==> src/rtl/fsx_pkg.sv <==
// Shared types and helpers for the Frame Synthesizer video timing path.
// The sync bundle carries asserted-sense flags; pin polarity is applied at the top.
package fsx_pkg;

  localparam logic [1:0] SCALE_1X = 2'b00;
  localparam logic [1:0] SCALE_2X = 2'b01;
  localparam logic [1:0] SCALE_4X = 2'b10;

  typedef struct packed {
    logic hsync;
    logic vsync;
    logic csync;
    logic blank;
  } sync_bundle_t;

  localparam sync_bundle_t SYNC_IDLE = '{hsync: 1'b0, vsync: 1'b0, csync: 1'b0, blank: 1'b1};

  function automatic int unsigned calc_total(input int unsigned active_len,
                                             input int unsigned fp_len,
                                             input int unsigned sync_len,
                                             input int unsigned bp_len);
    return active_len + fp_len + sync_len + bp_len;
  endfunction

  // Encoding 11 is treated as 1x so an unused code never produces a wild shift.
  function automatic logic [1:0] scale_shift(input logic [1:0] sel);
    logic [1:0] sh;
    case (sel)
      SCALE_2X: sh = 2'd1;
      SCALE_4X: sh = 2'd2;
      default:  sh = 2'd0;
    endcase
    return sh;
  endfunction

endpackage

==> src/rtl/video_sig_delay.sv <==
// Fixed-depth shift register for sideband signals; every stage resets and
// flushes to a common idle value so the output never shows stale sync.
module video_sig_delay #(
  parameter int               DEPTH = 2,
  parameter int               WIDTH = 4,
  parameter logic [WIDTH-1:0] IDLE  = '0
) (
  input  logic             clk,
  input  logic             reset,
  input  logic             flush,
  input  logic [WIDTH-1:0] d,
  output logic [WIDTH-1:0] q
);

  generate
    if (DEPTH == 0) begin : g_bypass
      logic unused_ctrl;
      assign unused_ctrl = ^{clk, reset, flush};
      assign q = d;
    end else begin : g_pipe
      for (genvar gi = 0; gi < DEPTH; gi++) begin : g_stage
        logic [WIDTH-1:0] stage_reg;
        logic [WIDTH-1:0] stage_next;

        if (gi == 0) begin : g_first
          assign stage_next = d;
        end else begin : g_chain
          assign stage_next = g_stage[gi-1].stage_reg;
        end

        always_ff @(posedge clk or posedge reset) begin
          if (reset) begin
            stage_reg <= IDLE;
          end else if (flush) begin
            stage_reg <= IDLE;
          end else begin
            stage_reg <= stage_next;
          end
        end
      end
      assign q = g_stage[DEPTH-1].stage_reg;
    end
  endgenerate

endmodule

==> src/rtl/video_timing_gen.sv <==
// Generic raster timing engine: position counters, scaled framebuffer coordinate,
// sync/blank delayed to match renderer latency, and line/frame pulses.
module video_timing_gen
  import fsx_pkg::*;
#(
  parameter int H_ACTIVE = 640,
  parameter int H_FP     = 16,
  parameter int H_SYNC   = 96,
  parameter int H_BP     = 48,
  parameter int V_ACTIVE = 480,
  parameter int V_FP     = 10,
  parameter int V_SYNC   = 2,
  parameter int V_BP     = 33,
  parameter int SYNC_POL = 0,
  parameter int CNT_W    = 12,
  parameter int PIPE     = 2
) (
  input  logic             clk,
  input  logic             reset,
  input  logic             enable,
  input  logic [1:0]       scale_sel,
  output logic [CNT_W-1:0] h_count,
  output logic [CNT_W-1:0] v_count,
  output logic [CNT_W-1:0] px_x,
  output logic [CNT_W-1:0] px_y,
  output logic             px_valid,
  output logic             hsync,
  output logic             vsync,
  output logic             csync,
  output logic             blank,
  output logic             line_start,
  output logic             frame_drawn
);

  localparam int H_TOTAL = int'(calc_total(H_ACTIVE, H_FP, H_SYNC, H_BP));
  localparam int V_TOTAL = int'(calc_total(V_ACTIVE, V_FP, V_SYNC, V_BP));

  generate
    if (H_TOTAL >= 2**CNT_W) begin : g_err_h
      $error("video_timing_gen: H_TOTAL does not fit in CNT_W bits");
    end
    if (V_TOTAL >= 2**CNT_W) begin : g_err_v
      $error("video_timing_gen: V_TOTAL does not fit in CNT_W bits");
    end
    if (PIPE > 15 || PIPE < 0) begin : g_err_pipe
      $error("video_timing_gen: PIPE must be in 0..15");
    end
  endgenerate

  localparam logic [CNT_W-1:0] H_LAST     = CNT_W'(H_TOTAL - 1);
  localparam logic [CNT_W-1:0] V_LAST     = CNT_W'(V_TOTAL - 1);
  localparam logic [CNT_W-1:0] H_ACT      = CNT_W'(H_ACTIVE);
  localparam logic [CNT_W-1:0] V_ACT      = CNT_W'(V_ACTIVE);
  localparam logic [CNT_W-1:0] V_ACT_LAST = CNT_W'(V_ACTIVE - 1);
  localparam logic [CNT_W-1:0] HS_FIRST   = CNT_W'(H_ACTIVE + H_FP);
  localparam logic [CNT_W-1:0] HS_LAST    = CNT_W'(H_ACTIVE + H_FP + H_SYNC - 1);
  localparam logic [CNT_W-1:0] VS_FIRST   = CNT_W'(V_ACTIVE + V_FP);
  localparam logic [CNT_W-1:0] VS_LAST    = CNT_W'(V_ACTIVE + V_FP + V_SYNC - 1);
  localparam logic             SYNC_ON    = (SYNC_POL != 0);

  logic [CNT_W-1:0] h_count_reg, h_count_next;
  logic [CNT_W-1:0] v_count_reg, v_count_next;
  logic             active_reg, active_next;
  logic [1:0]       scale_reg, scale_next;

  logic             h_last;
  logic             v_last;
  logic             px_valid_int;
  logic [1:0]       shift_amt;
  sync_bundle_t     bundle_in;
  sync_bundle_t     bundle_out;

  assign h_last = (h_count_reg == H_LAST);
  assign v_last = (v_count_reg == V_LAST);

  // active_reg marks that counting has started; the first enabled edge after
  // idle only arms it, so the raster restarts cleanly at (0,0).
  always_ff @(posedge clk or posedge reset) begin
    if (reset) begin
      h_count_reg <= '0;
      v_count_reg <= '0;
      active_reg  <= 1'b0;
      scale_reg   <= SCALE_1X;
    end else begin
      h_count_reg <= h_count_next;
      v_count_reg <= v_count_next;
      active_reg  <= active_next;
      scale_reg   <= scale_next;
    end
  end

  always_comb begin
    h_count_next = h_count_reg;
    v_count_next = v_count_reg;
    active_next  = active_reg;
    scale_next   = scale_reg;
    if (!enable) begin
      h_count_next = '0;
      v_count_next = '0;
      active_next  = 1'b0;
      scale_next   = scale_sel;
    end else if (!active_reg) begin
      active_next = 1'b1;
      scale_next  = scale_sel;
    end else if (h_last) begin
      h_count_next = '0;
      if (v_last) begin
        v_count_next = '0;
        // Scale only changes on the frame boundary so a frame never tears.
        scale_next   = scale_sel;
      end else begin
        v_count_next = v_count_reg + 1'b1;
      end
    end else begin
      h_count_next = h_count_reg + 1'b1;
    end
  end

  assign px_valid_int = active_reg && (h_count_reg < H_ACT) && (v_count_reg < V_ACT);
  assign shift_amt    = scale_shift(scale_reg);

  assign h_count  = h_count_reg;
  assign v_count  = v_count_reg;
  assign px_valid = px_valid_int;
  assign px_x     = px_valid_int ? (h_count_reg >> shift_amt) : '0;
  assign px_y     = px_valid_int ? (v_count_reg >> shift_amt) : '0;

  assign line_start  = enable && active_reg && (h_count_reg == '0);
  assign frame_drawn = enable && active_reg && h_last && (v_count_reg == V_ACT_LAST);

  always_comb begin
    bundle_in = SYNC_IDLE;
    if (active_reg) begin
      bundle_in.hsync = (h_count_reg >= HS_FIRST) && (h_count_reg <= HS_LAST);
      bundle_in.vsync = (v_count_reg >= VS_FIRST) && (v_count_reg <= VS_LAST);
      bundle_in.csync = bundle_in.hsync ^ bundle_in.vsync;
      bundle_in.blank = ~px_valid_int;
    end
  end

  video_sig_delay #(
    .DEPTH (PIPE),
    .WIDTH ($bits(sync_bundle_t)),
    .IDLE  (SYNC_IDLE)
  ) u_sync_delay (
    .clk   (clk),
    .reset (reset),
    .flush (~enable),
    .d     (bundle_in),
    .q     (bundle_out)
  );

  assign hsync = bundle_out.hsync ? SYNC_ON : ~SYNC_ON;
  assign vsync = bundle_out.vsync ? SYNC_ON : ~SYNC_ON;
  assign csync = bundle_out.csync ? SYNC_ON : ~SYNC_ON;
  assign blank = bundle_out.blank;

endmodule

==> config.mk <==
export PLATFORM = asap7
export DESIGN_NAME = video_timing_gen
export DESIGN_NICKNAME = d
export VERILOG_FILES = /design/src/rtl/fsx_pkg.sv /design/src/rtl/video_sig_delay.sv /design/src/rtl/video_timing_gen.sv
export SDC_FILE = /design/constraint.sdc
export NUM_CORES = 1
export LEC_CHECK = 0
export BUFFER_PORTS_ARGS = -buffer_cell BUFx2_ASAP7_75t_R
export CAP_MARGIN = 5
export CORE_ASPECT_RATIO = 2
export CORE_MARGIN = 1
export CORE_UTILIZATION = 55
export CORNER = BC
export DETAILED_ROUTE_END_ITERATION = 8
export PLACE_DENSITY_LB_ADDON = 0.2
export SLEW_MARGIN = 5
export SYNTH_ARGS = -nofsm -noshare
export SYNTH_HDL_FRONTEND = slang
export SYNTH_HIERARCHICAL = 1
export SYNTH_MINIMUM_KEEP_SIZE = 0
export SYNTH_SLANG_ARGS = --single-unit
==> constraint.sdc <==
# times in ps, capacitances in fF
create_clock -name clk -period 410 [get_ports clk]
set_input_delay 61.5 -clock clk [delete_from_list [all_inputs] [get_ports clk]]
set_output_delay 61.5 -clock clk [all_outputs]
set_load 2 [all_outputs]
==> results.ini, run 1 <==
[outcome]
status = completed

[synthesis]
ys_ff_latch = 35
synthCells = 320
ys.flop_type = DFFASRHQNx1
avgSynthCellArea_um2 = 0.125
ys_warn_count = 33
syn_area_um2 = 40.1
synth_top_cell_by_area = DFFASRHQNx1
netlist.area_leader.share = 0.331
synth_cell_types = 36
synth.yosys.seq_area_share = 0.331
synthArstFlopShare = 1.00
yosys-top-cells-area = DFFASRHQNx1 (33%), OA211x2 (8.4%), AOI211x1 (5.7%), NAND2x1 (5.4%), INVx1 (4.2%)

[critical_path]
rrSetupSlack_ps = 191
critPathRequiredTime_ps = 349
startpoint_type = flop
cp.arrival_ps = 271
crit_type = reg2out
crit_path_end_kind = output pin
cp_max_fo = 17
reg2reg_depth = 6
slowest_delay_ps = 62
slowest_stage = DFFASRHQNx1
crit_chain = OR4x1 -> AND5x1 -> NAND3x2 -> INVx4 -> OA211x2 -> BUFx2

[sta]
max_freq_mhz = 3000
finalCritPeriodShare = 0.812
final-setup-viol-count = 0
tns_ps = 0
relSlewSlack = 0.450
hold_viol_final = 0
rsz0062_at_grt = false
period_needed_ps = 333
hold-worst-slack_ps = 28.0
fin_ws_ps = 77.0
finClkSkew_ps = 2.67
tightest_slew_ps = 176
drv_slew = 0

[final_layout]
synthToLayoutAreaGrowth_pct = 17.1
n_antenna_cell = 0
final_cells = 483
final_layout_size_suffix_gt1_frac = 0.385
nNetsFinal = 399

[routing]
wl_m2_um = 261
first_iter_violations = 45
wl_um = 902
drc = 0
first_pass_iters = 3
wl_m3_um = 537
wl_per_cell_um = 1.87
detailroute.via_count = 3134
drtAntennaViolNets = 0
wl_m4_um = 68
routed_via_density = 6.49

[clocking]
tritoncts = built
cts_hold_buf = 0
post_cts_resized = 0
clkTransAtPathRegs_ps = 18
clkLatencyLatePin_ps = 42
cts_setup_buffers = 0
cts_buffers = 5
htree_levels = 2
clock_path_buffers = 2
clock-sinks = 35
cts_root_buf = BUFx4

[power]
finalPower_uw = 215
power.ir.vdd_worst_mv = 1.61
p_leak_nw = 24.4
power_density_mw_per_mm2 = 4580

[global_route]
gr-usage-all-layers = 0.0984
grt_pass1_vias = 3005
grt_start_max_net_pins = 28
grt_overflow = 0
grt_first_pass_wirelength_mm = 1.42

[run]
cap_violations = 0

[die]
die_w_um = 8.04
core_area_um2 = 71.2
dieArea_um2 = 113
fp.dieH_um = 14.1
ios = 60
initial_core_util = 0.564
rows = 44

[place]
gp_congestion = 0.550
place_inst = 475
pre_cts_ws_ps = 124
dpl.hpwl_um = 693
portBuffers = 54

[hold_path]
hold_path.class = in2async

through the flow:
stage               area (um2)  utilization
global route              47.0        0.660
global placement          46.3        0.650
CTS                       47.0        0.660
floorplan                 41.8            -
detailed placement        46.3        0.650
finish                    47.0        0.660
cells in the final DEF (no fill, tap or decap), types with 6 or more instances in the layout:
cell type	Yosys	routed
OA21x2	14	14
INVx1	39	39
OR4x1	9	9
OR2x2	9	9
AOI211x1	13	13
TIEHIx1	2	35
OAI21x1	6	6
OR3x1	16	16
BUFx2	21	54
AND3x1	19	19
AO21x1	15	15
DFFASRHQNx1	35	35
NAND2x1	25	25
NOR2x1	12	12
OA211x2	29	29
AND2x2	12	12
synth_stat cells (2+ instances only):
cell and instances:
OR2x2 9, OR4x1 9, NOR2x1 12, AOI211x1 13, AND5x1 4, AO21x1 15, OA21x2 14, OAI21x1 6
AND3x1 19, XOR2x2 3, DFFASRHQNx1 35, NAND2x1 25, INVx4 2, XNOR2x2 4, OR5x1 2, OA211x2 29
OR3x1 16, AND2x2 12, INVx2 5, AND4x1 5, AND2x4 3, BUFx2 21, BUFx3 3, TIEHIx1 2
INVx1 39, BUFx6f 3
report_power, final:
group	internal [mW]	switching [mW]	leakage [nW]
combinational	0.0205	0.0306	20.3
clock	0.0333	0.0487	0.544
sequential	0.0772	0.00465	3.60
total	0.131	0.0840	24.4
layout make-up:
class	instances	area, um2
fillers	449	24.2
inverters	46	2.17
clock buffers	5	0.510
clock inverters	3	0.233
tie cells	40	1.75
multi-input cells	208	22.2
well taps	88	2.57
repair buffers	58	4.29
flip-flops and latches	35	13.3
routing by layer:
| layer | up-vias | share of wire | global-route usage |
|---|---|---|---|
| M1 | 1200 | - | - |
| M2 | 1691 | 0.29 | 0.158 |
| M3 | 205 | 0.60 | 0.253 |
| M4 | 38 | 0.075 | 0.0245 |
| M5 | 0 | 0.039 | 0.0354 |
| M6 | 0 | 0 | 0 |
| M7 | - | 0 | 0 |
worst paths after layout:
kind | from | end
min in group clk | scale_sel[0] | scale_reg[0]
hold reg to reg | u_sync_delay/g_pipe.g_stage[0].stage_reg[0] | u_sync_delay/q[0]
setup reg to reg | h_count[10] | u_sync_delay/g_pipe.g_stage[0].stage_reg[1]
setup / recovery | v_count[7] | px_x[4]
max in group asynchronous | reset | h_count[10]
hold / removal | reset | u_sync_delay/q[1]
critical path, delay by kind of cell, from the launching register on:
family                 cells  cell delay, ps
AOI/OAI and AO/OA          1              30
buffers and inverters      2              28
DFF                        1              62
and+or+nand+nor            3             107
logic make-up after synthesis:
family,synth area share
AOI/OAI and AO/OA,0.238
xor gates and xnor gates,0.0280
buffers and inverters,0.113
DFF,0.331
other,0.00327
and+or+nand+nor,0.287
Power figures use the tool's default switching activity.
==> inputs of run 2 (changes only) <==
- CORE_UTILIZATION: 55 -> 51
- clock period: 410 -> 300 ps (I/O delays scaled with it)
==> run 2 against run 1 <==
  * Sequential power increased by 32%
  * Via count increased by 5.3%
  * Highest routed layer unchanged
  * Sequential share of layout area decreased by 1.1 points
  * Largest cell class unchanged
  * First-iteration DRC count increased by 64%
  * Core utilization decreased by 2.5 points
  * Worst setup slack got worse by 69 ps
  * Combinational power increased by 46%
  * Flip-flop and latch count unchanged
==> results.ini, run 2 (synthesis results as in run 1) <==
[outcome]
status = completed

[critical_path]
cp.arrival_ps = 247  ; -25 ps
slowest_stage = DFFASRHQNx1
critPathRequiredTime_ps = 255  ; -93 ps
crit_type = reg2out
crit_chain = BUFx6f -> AND4x1 -> AND3x1 -> AND3x4 -> AND5x1 -> BUFx2
crit_path_end_kind = output pin
startpoint_type = flop
cp_max_fo = 7  ; -10
slowest_delay_ps = 52  ; -10 ps

[final_layout]
n_antenna_cell = 0  ; unchanged
nNetsFinal = 415  ; +4.0%
mostFrequentLayoutCells = BUFx2 (54), INVx1 (39), DFFASRHQNx1 (35), TIEHIx1 (35), OA211x2 (29)
final_layout_size_suffix_gt1_frac = 0.409  ; +0.0239
final_common_cell = BUFx2
fin_area_um2 = 49.0  ; +4.2%
fin_util = 0.635  ; -0.0250
synthToLayoutAreaGrowth_pct = 22.0

[routing]
wl_m3_um = 477  ; -11%
drc = 0  ; unchanged
wl_per_cell_um = 1.81  ; -3.0%
wl_m2_um = 303  ; +16%
detailroute.via_count = 3301  ; +5.3%
routed_via_density = 6.56  ; +1.1%
top_layer_used = M5
first_iter_violations = 74  ; +64%
wl_um = 911  ; +1.0%
wl_m4_um = 104  ; +53%
drtAntennaViolNets = 0  ; unchanged
first_pass_iters = 4  ; +1

[die]
ios = 60  ; unchanged
die_w_um = 8.27  ; +2.9%
core_area_um2 = 77.1  ; +8.3%
rows = 46  ; +4.5%
initial_core_util = 0.520  ; -0.0433
fp.dieH_um = 14.5  ; +3.3%
dieArea_um2 = 120  ; +6.3%

[sta]
finClkSkew_ps = 3.07  ; +0.395 ps
rsz0062_at_grt = false
hold-worst-slack_ps = 13.0  ; -15.0 ps
relSlewSlack = 0.460  ; +0.00987
max_freq_mhz = 3430
final-setup-viol-count = 0  ; unchanged
finalCritPeriodShare = 0.972
hold_viol_final = 0  ; unchanged
drv_slew = 0  ; unchanged
tns_ps = 0  ; unchanged
period_needed_ps = 292
tightest_slew_ps = 173  ; -3.16 ps

[global_route]
grt_pass1_vias = 2969  ; -1.2%
gr-usage-all-layers = 0.0944  ; -0.00396
grt_start_max_net_pins = 54  ; +93%
grt_overflow = 0  ; unchanged
grt_first_pass_wirelength_mm = 1.44  ; +1.8%

[power]
power_density_mw_per_mm2 = 6590  ; +44%
p_leak_nw = 27.1  ; +11%
power.ir.vdd_worst_mv = 2.46  ; +53%

[place]
gp_congestion = 0.529  ; -3.7%
portBuffers = 54  ; unchanged
placed_cell_area_um2 = 47.0  ; +1.7%
dpl.hpwl_um = 706  ; +1.8%

[clocking]
tritoncts = built
clkTransAtPathRegs_ps = 17  ; about the same
clock_path_buffers = 2  ; unchanged
htree_levels = 2  ; unchanged
cts_buffers = 5  ; unchanged
clock-sinks = 35  ; unchanged
clkLatencyLatePin_ps = 42  ; about the same
cts_hold_buf = 0  ; unchanged
cts_root_buf = BUFx4

[run]
cap_violations = 0  ; unchanged

[hold_path]
hold_path.class = in2async

[run 2: changes by cell type in the layout (fill, tap and decap cells not counted)]
cell,delta
AND3x2,-1
BUFx6f,+2
INVx3,-1
BUFx8,+1
BUFx12,+1
BUFx3,+14
INVx4,-1
AND3x4,+1
[run 2: report_power, final]
| part | leakage, nW | internal (mW) | total, mW | switching (mW) |
|---|---|---|---|---|
| combinational | 22.7 | 0.0293 | 0.0749 | 0.0456 |
| sequential | 3.60 | 0.106 | 0.108 | 0.00198 |
| clock | 0.810 | 0.0788 | 0.141 | 0.0617 |
[run 2: final timing paths]
check | slack, ps | to | cells after the start | startpoint
min in group clk | 15 | scale_reg[0] | 2 | scale_sel[0]
max in group asynchronous | 226 | v_count[1] | 2 | reset
setup / recovery | 8 | frame_drawn | 6 | h_count[10]
hold / removal | 13 | u_sync_delay/q[3] | 2 | reset
hold reg to reg | 34 | u_sync_delay/q[3] | 1 | u_sync_delay/g_pipe.g_stage[0].stage_reg[3]
setup reg to reg | 86 | v_count[2] | 6 | h_count[10]
[run 2: layer usage]
| metal | global-route usage | vias to the layer above |
|---|---|---|
| M1 | - | 1233 |
| M2 | 0.206 | 1779 |
| M3 | 0.195 | 260 |
| M4 | 0.0304 | 29 |
| M5 | 0.0271 | 0 |
| M6 | 0 | 0 |
| M7 | 0 | - |
[run 2: area by class of cell]
class | count | area, um2
fill | 475 | 28.1
multi-input combinational | 208 | 22.3
sequential | 35 | 13.3
timing repair buffer | 74 | 5.80
tap | 92 | 2.68
inverter | 46 | 2.17
tie | 40 | 1.75
clock buffer | 7 | 0.919
clock inverter | 1 | 0.0729
[run 2: per-stage QoR]
| stage | std cells | setup WS, ps | power [mW] |
|---|---|---|---|
| after floorplan | 357 | 72.7 | 0.174 |
| after global placement | 486 | 50.1 | 0.183 |
| after detailed placement | 486 | 46.9 | 0.184 |
| after CTS | 494 | 0.0642 | 0.323 |
| after global routing | 503 | 4.44 | 0.333 |
| final | 503 | 8.47 | 0.323 |
[run 2: timing repair]
action | in CTS | in global routing
resized for setup | 0 | 1
endpoints found under the hold margin | 0 | 0
setup buffers | 0 | 9
endpoints found under the setup margin | 0 | 12
[run 2: worst max-delay path, delay by kind of cell, from the launching register on]
| kind | cells | cell delay [ps] |
|---|---|---|
| buf+inv | 2 | 35 |
| flops | 1 | 52 |
| simple gates | 4 | 115 |
==> inputs of run 3 (changes only) <==
- CORE_UTILIZATION: 51 -> 52
- CTS_BUF_LIST: not set -> BUFx8_ASAP7_75t_R
==> run 3 against run 2 <==
  * Power is 9.4% higher
  * Flip-flop and latch count did not move
  * Global-route usage up 0.70 points
  * First-iteration DRC count decreased by 8.1%
  * Count of clock-buffer cells in the layout unchanged
  * Critical path depth down 1
  * Worst hold slack improved by 7.0 ps
  * Core utilization grew 1.7 points
  * Worst setup slack better by 0.44 ps
  * Cell area decreased by 0.42%
  * Critical path type unchanged
  * Highest routed layer unchanged
==> results.ini, run 3 (synthesis results as in run 1) <==
[outcome]
status = completed

[sta]
rsz0062_at_grt = false
drv_slew = 0  ; unchanged
tightest_slew_ps = 183  ; +9.94 ps
hold_viol_final = 0  ; unchanged
finClkSkew_ps = 2.06  ; -1.01 ps
max_freq_mhz = 3440  ; +0.15%
tns_ps = 0  ; unchanged
finalCritPeriodShare = 0.970  ; -0.00147
relSlewSlack = 0.429  ; -0.0311
hold-worst-slack_ps = 20.1  ; +7.05 ps
period_needed_ps = 291  ; -0.442 ps
final-setup-viol-count = 0  ; unchanged

[final_layout]
n_antenna_cell = 0  ; unchanged
final_cells = 498  ; -0.99%
nNetsFinal = 412  ; -0.72%
final_common_cell = BUFx2
mostFrequentLayoutCells = BUFx2 (54), INVx1 (40), DFFASRHQNx1 (35), TIEHIx1 (35), OA211x2 (29)
synthToLayoutAreaGrowth_pct = 21.5
final_layout_size_suffix_gt1_frac = 0.402  ; -0.00680
fin_util = 0.652  ; +0.0171

[clocking]
clock_path_buffers = 2  ; unchanged
htree_levels = 2  ; unchanged
tritoncts = built
clkLatencyLatePin_ps = 37  ; -6 ps
cts_buffers = 5  ; unchanged
clock-sinks = 35  ; unchanged
cts_root_buf = BUFx8
clkTransAtPathRegs_ps = 12  ; -5 ps

[critical_path]
cp_max_fo = 7  ; unchanged
critPathRequiredTime_ps = 255  ; about the same
crit_family = simple AND/OR/NAND/NOR gates
slowest_stage = DFFASRHQNx1
crit_type = reg2out
crit_path_end_kind = output pin
reg2reg_depth = 6  ; unchanged
crit_cells = 5  ; -1
slowest_delay_ps = 60  ; +8 ps
rrSetupSlack_ps = 83  ; -3 ps
crit_chain = OR4x1 -> NOR2x2 -> AND3x2 -> AND5x1 -> BUFx2
crit_buf_inv = 1  ; -1
startpoint_type = flop
cp.arrival_ps = 246  ; about the same

[place]
portBuffers = 54  ; unchanged
gp_congestion = 0.547  ; +3.3%
dpl.hpwl_um = 741  ; +5.0%
place_inst = 486  ; unchanged

[global_route]
grt_start_max_net_pins = 54  ; unchanged
gr-usage-all-layers = 0.101  ; +0.00704
grt_pass1_vias = 3166  ; +6.6%
grt_overflow = 0  ; unchanged
grt_first_pass_wirelength_mm = 1.51  ; +4.5%

[routing]
wl_um = 951  ; +4.4%
drtAntennaViolNets = 0  ; unchanged
drc = 0  ; unchanged
detailroute.via_count = 3214  ; -2.6%
wl_m3_um = 562  ; +18%
first_pass_iters = 5  ; +1
wl_m2_um = 279  ; -7.9%
routed_via_density = 6.45  ; -1.7%
wl_m4_um = 81  ; -22%
first_iter_violations = 68  ; -8.1%
wl_per_cell_um = 1.91  ; +5.4%

[power]
power_density_mw_per_mm2 = 7240  ; +9.9%
power.ir.vdd_worst_mv = 2.92  ; +19%
p_leak_nw = 26.6  ; -1.9%
finalPower_uw = 353  ; +9.4%

[run]
cap_violations = 0  ; unchanged

[die]
fp.dieH_um = 14.4  ; -0.84%
initial_core_util = 0.537  ; +0.0162
die_w_um = 8.21  ; -0.74%
core_area_um2 = 74.8  ; -3.0%
rows = 45  ; -2.2%
dieArea_um2 = 118  ; -1.6%
ios = 60  ; unchanged

[hold_path]
hold_path.class = in2async

## run 3: cell count changes in the layout (fill, tap and decap cells not counted)
cell,delta
INVx1,+1
AND3x2,+1
BUFx8,+6
INVx3,-1
AND3x4,-1
BUFx3,-2
BUFx4,-5
BUFx12,-1
BUFx6f,-1
## run 3: layout make-up
cell class,count,area [um2]
multi-input cells,208,22.2
flip-flops and latches,35,13.3
inverters,46,2.17
clock inverters,1,0.0437
tie cells,40,1.75
fillers,436,26.0
clock buffers,7,1.22
repair buffers,71,5.48
well taps,90,2.62
## run 3: timing repair
item                                    CTS  global route
hold buffers                              0             0
hold endpoints to repair                  0             0
endpoints found under the setup margin    0             6
setup buffers                             0             4
resized for setup                         0             0
## run 3: per-layer routing
metal / up-vias / global-route usage / part of all wire
M1: 1226 / - / -
M2: 1761 / 0.173 / 0.29
M3: 201 / 0.252 / 0.59
M4: 26 / 0.0291 / 0.085
M5: 0 / 0.0295 / 0.029
M6: 0 / 0 / 0
M7: - / 0 / 0
## run 3: worst paths after layout
kind	startpoint	endpoint
worst max-delay path	h_count[3]	frame_drawn
worst min register to register	u_sync_delay/g_pipe.g_stage[0].stage_reg[0]	u_sync_delay/q[0]
worst max register to register	h_count[10]	u_sync_delay/g_pipe.g_stage[0].stage_reg[1]
max in group asynchronous	reset	v_count[8]
worst min-delay path	reset	u_sync_delay/q[3]
min in group clk	scale_sel[1]	scale_reg[1]
## run 3: through the flow
step	setup slack, ps	area, um2
final	8.92	48.8
after global routing	5.29	48.8
after CTS	4.06	48.4
after detailed placement	44.0	47.2
after global placement	47.1	47.2
after floorplan	72.7	41.8
## run 3: where the power goes
part	internal [mW]	total (mW)	switching, mW
registers	0.106	0.108	0.00196
logic	0.0296	0.0761	0.0465
clock network	0.106	0.169	0.0632
total	0.242	0.353	0.112
